**config.mk**
```make
export PLATFORM = asap7
export DESIGN_NAME = hyperloglog_dma_cmd_gen
export DESIGN_NICKNAME = d
export VERILOG_FILES = /design/src/rtl/hyperloglog_dma_cmd_gen.sv
export SDC_FILE = /design/constraint.sdc
export NUM_CORES = 1
export LEC_CHECK = 0
export ABC_CLOCK_PERIOD_IN_PS = 670
export CAP_MARGIN = 0
export CORE_AREA = 2.5 2.5 43 43.2
export CORNER = TC
export DETAILED_ROUTE_END_ITERATION = 10
export DIE_AREA = 0 0 45.5 45.7
export DONT_BUFFER_PORTS = 1
export PLACE_DENSITY_LB_ADDON = 0.15
export SLEW_MARGIN = 20
export SYNTH_ARGS = -nofsm -noshare
export SYNTH_HDL_FRONTEND = slang
export SYNTH_SLANG_ARGS = --single-unit
```
**constraint.sdc**
```tcl
# times in ps, capacitances in fF
create_clock -name user_clk -period 670 [get_ports user_clk]
set_clock_uncertainty 10 [all_clocks]
set_input_delay 134 -clock user_clk [delete_from_list [all_inputs] [get_ports user_clk]]
set_output_delay 134 -clock user_clk [all_outputs]
set_load 0.5 [all_outputs]
```
**src/rtl/hyperloglog_dma_cmd_gen.sv**
```systemverilog
// Splits an HLL job descriptor into page-safe DMA read commands and forwards
// the returned data beats to the HLL pipeline with last/keep on the final beat,
// counting the tuples handed over.
module hyperloglog_dma_cmd_gen #(
  parameter int DATA_BYTES      = 64,
  parameter int TUPLE_BYTES     = 4,
  parameter int MAX_BURST_BYTES = 1024
) (
  input  logic                    user_clk,
  input  logic                    user_aresetn,
  input  logic                    s_axis_param_valid,
  output logic                    s_axis_param_ready,
  input  logic [95:0]             s_axis_param_data,
  output logic                    m_axis_dma_cmd_valid,
  input  logic                    m_axis_dma_cmd_ready,
  output logic [63:0]             m_axis_dma_cmd_addr,
  output logic [31:0]             m_axis_dma_cmd_len,
  input  logic                    s_axis_data_valid,
  output logic                    s_axis_data_ready,
  input  logic [DATA_BYTES*8-1:0] s_axis_data_data,
  output logic                    m_axis_data_valid,
  input  logic                    m_axis_data_ready,
  output logic [DATA_BYTES*8-1:0] m_axis_data_data,
  output logic [DATA_BYTES-1:0]   m_axis_data_keep,
  output logic                    m_axis_data_last,
  output logic [31:0]             tuples_consumed,
  output logic                    busy,
  output logic                    done
);

  localparam int BEAT_SH = $clog2(DATA_BYTES);
  localparam int TUP_SH  = $clog2(TUPLE_BYTES);
  localparam int TPB     = DATA_BYTES / TUPLE_BYTES;

  typedef enum logic [1:0] {IDLE, CMD, DRAIN, DONE} state_t;

  state_t             state_q, state_d;
  logic [63:0]        addr_q, addr_d;
  logic [39:0]        bytes_left_q, bytes_left_d;
  logic [39:0]        total_beats_q, total_beats_d;
  logic [39:0]        beats_q, beats_d;
  logic [BEAT_SH-1:0] rem_q, rem_d;
  logic [31:0]        len_q, len_d;
  logic [31:0]        tuples_q, tuples_d;

  logic        active;
  logic        beat_hs;
  logic        is_last;
  logic [39:0] job_bytes;

  // Largest command that fits the remaining bytes, the burst limit and the page.
  function automatic logic [39:0] burst_len(input logic [63:0] a, input logic [39:0] b);
    logic [39:0] lim;
    logic [12:0] page;
    page = 13'd4096 - {1'b0, a[11:0]};
    lim  = 40'(MAX_BURST_BYTES);
    if ({27'b0, page} < lim) lim = {27'b0, page};
    if (b < lim) lim = b;
    return lim;
  endfunction

  // Byte enables for a beat carrying r valid bytes (r == 0 means a full beat).
  function automatic logic [DATA_BYTES-1:0] keep_mask(input logic [BEAT_SH-1:0] r);
    logic [DATA_BYTES-1:0] m;
    m = '1;
    if (r != '0) m = m >> (DATA_BYTES - int'(r));
    return m;
  endfunction

  // Zero-latency data pass-through, only open while a job is moving data.
  always_comb begin
    active             = (state_q == CMD) || (state_q == DRAIN);
    m_axis_data_valid  = active && s_axis_data_valid;
    s_axis_data_ready  = active && m_axis_data_ready;
    m_axis_data_data   = s_axis_data_data;
    beat_hs            = s_axis_data_valid && s_axis_data_ready;
    is_last            = active && (beats_q == total_beats_q - 40'd1);
    m_axis_data_last   = is_last;
    m_axis_data_keep   = is_last ? keep_mask(rem_q) : '1;
    job_bytes          = 40'(s_axis_param_data[95:64]) << TUP_SH;
  end

  // Next-state logic: descriptor capture, command splitting, beat accounting.
  always_comb begin
    state_d       = state_q;
    addr_d        = addr_q;
    bytes_left_d  = bytes_left_q;
    total_beats_d = total_beats_q;
    beats_d       = beats_q;
    rem_d         = rem_q;
    len_d         = len_q;
    tuples_d      = tuples_q;

    if (beat_hs) begin
      beats_d  = beats_q + 40'd1;
      tuples_d = tuples_q + ((is_last && rem_q != '0) ? 32'(rem_q >> TUP_SH) : 32'(TPB));
    end

    case (state_q)
      IDLE: begin
        if (s_axis_param_valid) begin
          addr_d        = s_axis_param_data[63:0] & ~64'(DATA_BYTES - 1);
          bytes_left_d  = job_bytes;
          total_beats_d = (job_bytes + 40'(DATA_BYTES - 1)) >> BEAT_SH;
          rem_d         = job_bytes[BEAT_SH-1:0];
          len_d         = 32'(burst_len(addr_d, job_bytes));
          beats_d       = '0;
          tuples_d      = '0;
          state_d       = (s_axis_param_data[95:64] == 32'd0) ? DONE : CMD;
        end
      end
      CMD: begin
        if (m_axis_dma_cmd_ready) begin
          addr_d       = addr_q + 64'(len_q);
          bytes_left_d = bytes_left_q - 40'(len_q);
          len_d        = 32'(burst_len(addr_d, bytes_left_d));
          if (bytes_left_d == '0)
            state_d = (beats_d == total_beats_q) ? DONE : DRAIN;
        end
      end
      DRAIN: begin
        if (beats_d == total_beats_q) state_d = DONE;
      end
      DONE: state_d = IDLE;
      default: state_d = IDLE;
    endcase
  end

  // State and counter registers with synchronous active-low reset.
  always_ff @(posedge user_clk) begin
    if (!user_aresetn) begin
      state_q       <= IDLE;
      addr_q        <= '0;
      bytes_left_q  <= '0;
      total_beats_q <= '0;
      beats_q       <= '0;
      rem_q         <= '0;
      len_q         <= '0;
      tuples_q      <= '0;
    end else begin
      state_q       <= state_d;
      addr_q        <= addr_d;
      bytes_left_q  <= bytes_left_d;
      total_beats_q <= total_beats_d;
      beats_q       <= beats_d;
      rem_q         <= rem_d;
      len_q         <= len_d;
      tuples_q      <= tuples_d;
    end
  end

  // Registered command and status outputs.
  always_comb begin
    s_axis_param_ready   = user_aresetn && (state_q == IDLE);
    m_axis_dma_cmd_valid = (state_q == CMD);
    m_axis_dma_cmd_addr  = addr_q;
    m_axis_dma_cmd_len   = len_q;
    tuples_consumed      = tuples_q;
    busy                 = (state_q != IDLE);
    done                 = (state_q == DONE);
  end

endmodule
```
==> reports/qor.txt, run 1 <==
Maximum fanout along the worst path: 7
Final Max Slew Viols: 0
Failing checks: negative setup slack
Number of cells produced by synthesis: 2818
Final standard cell area without fillers: 302.8 um2
Number of design-rule violations left by the first detailed-router iteration: 374
Total wirelength of the detailed-routed design: 12.78 mm
Post-Synthesis Cell Area: 312.3 um2
Number of buffer and inverter stages on the critical path: 1
Sum of overflow across all layers after global routing: 0
Critical hold path startpoint: s_axis_param_data[45]
Critical R2R Launch: total_beats_q[0]
Worst Hold End: m_axis_dma_cmd_addr[45]
Source-to-sink clock delay at the later pin of the worst-skew pair: 95 ps
RD Place Congestion: 0.5623
Power density of the placed cells: 5447 nW/um2
HPWL reported at the end of detailed placement: 10.18 mm
Initial Utilization: 19.07%
CTS buffer count: 18
Placeable Area: 1638 um2
Total vias in the final route: 23.53k
Total Die Area: 2079 um2
Total chip power: 1.649 mW
Post-synthesis sequential element count: 222
GR Util All Layers: 6.899%
Type of the worst setup path: reg -> reg
M3 routed wirelength: 4.711 mm
Proportion of register bits with asynchronous set or reset after synthesis: 0%
Number of antenna cells inserted: 0
Chip Height: 45.70 um
Maximum clock frequency: 1412 MHz
Terminus of the critical flop-to-flop path: tuples_consumed[26]
Max-cap viol count: 0
Nets: 2979
Worst slew slack as a fraction of its limit: 16.44%
Maximum level of the CTS H-tree: 1
Row Count: 150
Count of unresolved DRC violations after routing: 0
Maximum number of buffers from clock root to sink: 3
Residual antenna-violating net count after detailed routing: 0
Actual transition at the worst max-transition pin: 267.4 ps
# clock sinks: 222
Routed wire length per instance: 4.651 um
Worst Setup Start Kind: flip-flop
Share of synthesized area occupied by flip-flops and latches: 20.73%
Number of hold-slack violations in the final timing report: 0
Pin count of the biggest net entering global routing: 139
Max rail drop VDD: 1.627 mV
Yosys warnings: 1
Series of cell instances along the critical path: AND4x2 -> AND4x2 -> BUFx3 -> AND3x1 -> XNOR2x2 -> OR3x1 -> OR4x1 -> OR3x2 -> NOR2x2 -> FAx1 -> AO21x1 -> OA211x2 -> OA22x2 -> OA21x2 -> MAJx2 -> OR4x2 -> OR3x1 -> AOI21x1
Max incr delay on CP: 59 ps
WP data required: 731 ps
Depth of the most critical reg-to-reg path: 18
Fraction of layout cells with a size suffix above 1: 39.12%
Clock-pin slew of the registers on the worst-case setup and hold paths: 17 ps
Number of setup violations in the final report: 56
Sum of routed wire segments on M2: 4.459 mm
Floorplan die width: 45.50 um
First-pass GRT wire length: 16.70 mm
Most common flop cell mapped by yosys: DFFHQNx1
Area grow syn2layout: -3.049%
Leakage dissipation: 283.2 nW
Instance area at placement: 288.0 um2
Status: finished with violations
Clock root buffer master: BUFx8
Number of detailed-routing iterations run before antenna repair: 4
Setup repair after global routing missed its margin: true
WP data arrival: 770 ps
Top layer in use: M7
Worst R2R Setup Slack: -38 ps
Slack of the critical path: -38.26 ps
M4 wire len: 2.372 mm
Cell with the biggest individual delay on the critical path: DFFHQNx1
Total negative slack for setup checks: -1018 ps
Boundary Pins: 1325
TritonCTS clock tree: built
Port buffer count: 0
Average size of a mapped cell: 0.1108 um2
Via-to-Cell Ratio: 8.562
Crit-path leading delay family: simple AND/OR/NAND/NOR gates
Number of global-route vias before repair: 20.72k
Type of the worst min-delay path: in -> reg
Critical Path End Type: flip-flop
Distinct cell type count of the synthesized netlist: 45
Share of the clock period used by the worst path after layout: 105.7%
Worst hold stages: 2
Post-Route Hold Slack: 40.84 ps
Minimum period implied by the final worst setup slack: 708.3 ps
## worst reg2reg max path: cells and delay by family (launching register included)
kind / cells / stage delay, ps
buffers and inverters: 1 / 28
adders and majority gates: 2 / 57
AOI/OAI and AO/OA: 5 / 132
xor gates and xnor gates: 1 / 38
and+or+nand+nor: 9 / 365
DFF: 1 / 59
## how the worst max path moves through the flow
stage,startpoint,end,slack [ps],cells past startpoint
global placement,total_beats_q[1],tuples_consumed[26],-55,18
detailed placement,total_beats_q[3],tuples_consumed[26],-56,18
global route,total_beats_q[0],tuples_consumed[18],-55,19
finish,total_beats_q[0],tuples_consumed[26],-38,18
CTS,total_beats_q[0],tuples_consumed[26],-40,18
floorplan,total_beats_q[0],tuples_consumed[26],-43,21
## what timing repair did
item | 4_1_cts | 5_1_grt
pin swaps | 26 | 32
setup buffers | 19 | 24
gates cloned | 1 | 1
setup endpoints to repair | 84 | 88
hold buffers | 0 | 0
resized for setup | 24 | 14
## stage by stage
stage	setup WS [ps]	util [%]	cells
after detailed placement	-55.73	17.58	2671
after floorplan	-43.20	-	2841
after CTS	-39.56	18.26	2723
final	-38.26	18.48	2748
after global placement	-54.72	17.56	2670
after global routing	-55.31	18.48	2748
## where the power goes
group | internal (mW) | switching (mW) | leakage (nW)
Sequential | 0.445 | 0.0447 | 49.4
Clock | 0.242 | 0.179 | 12.4
Combinational | 0.358 | 0.380 | 221
## layout by cell type (no fill, tap or decap), types with 31 or more instances in the layout
cell type	netlist	layout
AO221x1	31	31
INVx1	204	200
OA211x2	97	98
AO22x1	36	36
XOR2x2	67	67
BUFx3	11	208
OR2x2	55	55
OA21x2	76	76
AND3x1	125	121
OR3x1	119	115
OR5x1	38	38
NAND2x1	103	102
DFFHQNx1	222	222
XNOR2x2	151	151
AND2x2	148	148
NOR2x1	78	76
AND4x1	72	65
OR4x1	64	63
OAI21x1	43	43
AO21x1	154	152
## Yosys cell counts, types with 31 or more instances
| master | n | area [um2] |
|---|---|---|
| BUFx2 | 715 | 52.12 |
| DFFHQNx1 | 222 | 64.74 |
| INVx1 | 204 | 8.923 |
| AO21x1 | 154 | 13.47 |
| XNOR2x2 | 151 | 24.22 |
| AND2x2 | 148 | 12.95 |
| AND3x1 | 125 | 10.94 |
| OR3x1 | 119 | 10.41 |
| NAND2x1 | 103 | 9.010 |
| OA211x2 | 97 | 11.31 |
| NOR2x1 | 78 | 6.823 |
| OA21x2 | 76 | 7.757 |
| AND4x1 | 72 | 7.348 |
| XOR2x2 | 67 | 10.75 |
| OR4x1 | 64 | 6.532 |
| OR2x2 | 55 | 4.811 |
| OAI21x1 | 43 | 5.016 |
| OR5x1 | 38 | 4.432 |
| AO22x1 | 36 | 4.724 |
| AO221x1 | 31 | 4.520 |
## cell families after synthesis
group	after synthesis	share of synthesized area, %
simple gates	858	25.94
fa+ha+maj	20	0.9570
flops	222	20.73
other cells	2	0.02801
compound gates	550	20.40
buf+inv	938	20.19
xor+xnor	228	11.76
## cell type report
type / count / area, um2
tap: 376 / 10.96
clock buffer: 27 / 7.538
sequential: 222 / 64.74
inverter: 205 / 9.069
multi-input combinational: 1658 / 186.3
clock inverter: 5 / 0.7144
fill: 6880 / 1335
timing repair buffer: 230 / 22.39
tie: 25 / 1.094
## per-layer routing
metal  vias up  GRT usage, %
M6          16         2.374
M7           -             0
M4         785         6.574
M3        1306         10.95
M1        8174             -
M2       12833         13.42
M5         414         2.193
## sequential cells by signal (all words and copies together), names as in the netlist
register and cells:
beats_q 40, bytes_left_q 40, m_axis_dma_cmd_addr 64, m_axis_dma_cmd_len 11, rem_q 4, state_q 2, total_beats_q 29, tuples_consumed 32
No activity file was read; power rests on OpenSTA's default activity.
==> inputs of run 2 (changes only) <==
--- a/config.mk
+++ b/config.mk
@@ -5,8 +5,10 @@
 export SDC_FILE = /design/constraint.sdc
 export NUM_CORES = 1
 export LEC_CHECK = 0
-export ABC_CLOCK_PERIOD_IN_PS = 670
+export ABC_CLOCK_PERIOD_IN_PS = 831
 export CAP_MARGIN = 0
+export CELL_PAD_IN_SITES_DETAIL_PLACEMENT = 0
+export CELL_PAD_IN_SITES_GLOBAL_PLACEMENT = 2
 export CORE_AREA = 2.5 2.5 43 43.2
 export CORNER = TC
 export DETAILED_ROUTE_END_ITERATION = 10
==> constraint.sdc (replaced) <==
# times in ps, capacitances in fF
create_clock -name user_clk -period 831 [get_ports user_clk]
set_clock_uncertainty 10 [all_clocks]
set_input_delay 166.2 -clock user_clk [delete_from_list [all_inputs] [get_ports user_clk]]
set_output_delay 166.2 -clock user_clk [all_outputs]
set_load 0.5 [all_outputs]
==> reports/qor.txt, run 2 (synthesized netlist as in run 1, its figures left out) <==
Chip Height: 45.70 um
Floorplan die width: 45.50 um
Max incr delay on CP: 70 ps
Maximum clock frequency: 1245 MHz
Number of buffer and inverter stages on the critical path: 1
Clock-pin slew of the registers on the worst-case setup and hold paths: 16 ps
Maximum level of the CTS H-tree: 1
Instance area at placement: 274.7 um2
Hold buffer count at CTS: 0
Count of unresolved DRC violations after routing: 0
Final Util: 17.32%
Clock root buffer master: BUFx8
Sum of routed wire segments on M2: 4.494 mm
Port buffer count: 0
Share of the clock period used by the worst path after layout: 96.67%
Power density of the placed cells: 4498 nW/um2
Clock power frac: 26.2%
Post-Route Hold Slack: 50.50 ps
Initial Utilization: 19.07%
Number of design-rule violations left by the first detailed-router iteration: 437
Crit-path leading delay family: simple AND/OR/NAND/NOR gates
Setup slack at placement: 7.777 ps
Routed wire length per instance: 4.809 um
M3 routed wirelength: 4.814 mm
Number of instances in the placed design: 2530
Total negative slack for setup checks: 0 ps
Top layer in use: M7
Number of non-filler instances in the completed layout: 2567
Actual transition at the worst max-transition pin: 248.1 ps
Final Max Slew Viols: 0
Part of the power in registers: 31.3%
Total wirelength of the detailed-routed design: 12.35 mm
Setup repair after global routing missed its margin: false
Max-cap viol count: 0
Max rail drop VDD: 1.409 mV
Most common cell after layout, fill and taps aside: DFFHQNx1
Row Count: 150
First-pass GRT wire length: 16.12 mm
Critical Path End Type: flip-flop
# clock sinks: 222
Logic gate share of total power: 42.5%
Series of cell instances along the critical path: AND4x1 -> AND4x2 -> BUFx3 -> AND4x1 -> AOI21x1 -> OR3x1 -> OR4x1 -> OR3x2 -> NOR2x1 -> FAx1 -> AO21x1 -> OA211x2 -> OA22x2 -> OA21x2 -> MAJx2 -> OR4x2 -> OR3x1 -> AOI21x1
Number of setup violations in the final report: 0
Type of the worst setup path: reg -> reg
Cell with the biggest individual delay on the critical path: DFFHQNx1
GR Util All Layers: 6.657%
M4 wire len: 1.845 mm
Area grow syn2layout: -9.146%
CTS buffer count: 19
Final standard cell area without fillers: 283.7 um2
Worst slew slack as a fraction of its limit: 22.47%
Status: completed
Total chip power: 1.276 mW
TritonCTS clock tree: built
Worst R2R Setup Slack: 28 ps
Maximum number of buffers from clock root to sink: 3
Fraction of layout cells with a size suffix above 1: 32.86%
Total vias in the final route: 22.83k
Via-to-Cell Ratio: 8.895
Maximum fanout along the worst path: 12
Source-to-sink clock delay at the later pin of the worst-skew pair: 99 ps
Placeable Area: 1638 um2
Number of hold-slack violations in the final timing report: 0
Worst Setup Start Kind: flip-flop
Type of the worst min-delay path: reg -> reg
Sum of overflow across all layers after global routing: 0
Minimum period implied by the final worst setup slack: 803.3 ps
Most used cells in the layout excluding fill and tap cells: DFFHQNx1 (222), INVx1 (203), AO21x1 (154)
Slack of the critical path: 27.66 ps
Total Die Area: 2079 um2
RD Place Congestion: 0.5439
Number of detailed-routing iterations run before antenna repair: 4
Boundary Pins: 1325
Residual antenna-violating net count after detailed routing: 0
Number of global-route vias before repair: 20.23k
WP data required: 896 ps
WP data arrival: 868 ps
Nets: 2797
Number of flip-flops in the largest register: 64
HPWL reported at the end of detailed placement: 9.640 mm
Leakage dissipation: 246.5 nW
Pin count of the biggest net entering global routing: 139
Sw Ratio: 37.47%
Number of antenna cells inserted: 0
Net switching power figure: 478.3 uW
Power Internal: 797.7 uW
## run 2: changes by cell type in the layout (fill, tap and decap cells not counted), sizes merged
| cell | change |
|---|---|
| AND4 | -1 |
| BUF | -178 |
| INV | -1 |
| OA211 | -1 |
## run 2: power groups by stage
stage | logic (mW) | clock network (mW) | registers, mW
after floorplan | 0.516 | 0 | 0.392
after global placement | 0.545 | 0 | 0.409
after detailed placement | 0.544 | 0 | 0.410
after CTS | 0.546 | 0.345 | 0.400
after global routing | 0.573 | 0.355 | 0.401
final | 0.542 | 0.335 | 0.399
## run 2: timing repair
action,CTS,global route
resized for setup,0,2
setup endpoints to repair,0,4
setup buffers,0,1
## run 2: cell type report
type,count,area (um2)
Clock buffer,30,7.363
Clock inverter,4,0.7290
Fill cell,6827,1354
Inverter,205,9.010
Multi-Input combinational cell,1656,184.5
Sequential cell,222,64.74
Tap cell,376,10.96
Tie cell,25,1.094
Timing Repair Buffer,49,5.395
## run 2: final timing paths
check | from | end | cells past startpoint
setup / recovery | total_beats_q[2] | tuples_consumed[26] | 18
hold / removal | total_beats_q[8] | total_beats_q[8] | 1
setup reg to reg | total_beats_q[2] | tuples_consumed[26] | 18
hold reg to reg | total_beats_q[8] | total_beats_q[8] | 1
## run 2: routing by layer
metal | vias to the layer above | global-route usage [%]
M1 | 7804 | -
M7 | - | 0.1319
M5 | 440 | 2.268
M6 | 42 | 1.812
M3 | 1164 | 11.28
M4 | 865 | 5.105
M2 | 12519 | 13.27
## run 2: worst register-to-register path: stages (launching register included)
cell and delay [ps]:
DFFHQNx1 70, AND4x1 54, AND4x2 64, BUFx3 37, AND4x1 35, AOI21x1 20
OR3x1 38, OR4x1 55, OR3x2 57, NOR2x1 23, FAx1 34, AO21x1 32
OA211x2 36, OA22x2 27, OA21x2 28, MAJx2 47, OR4x2 68, OR3x1 40
AOI21x1 13
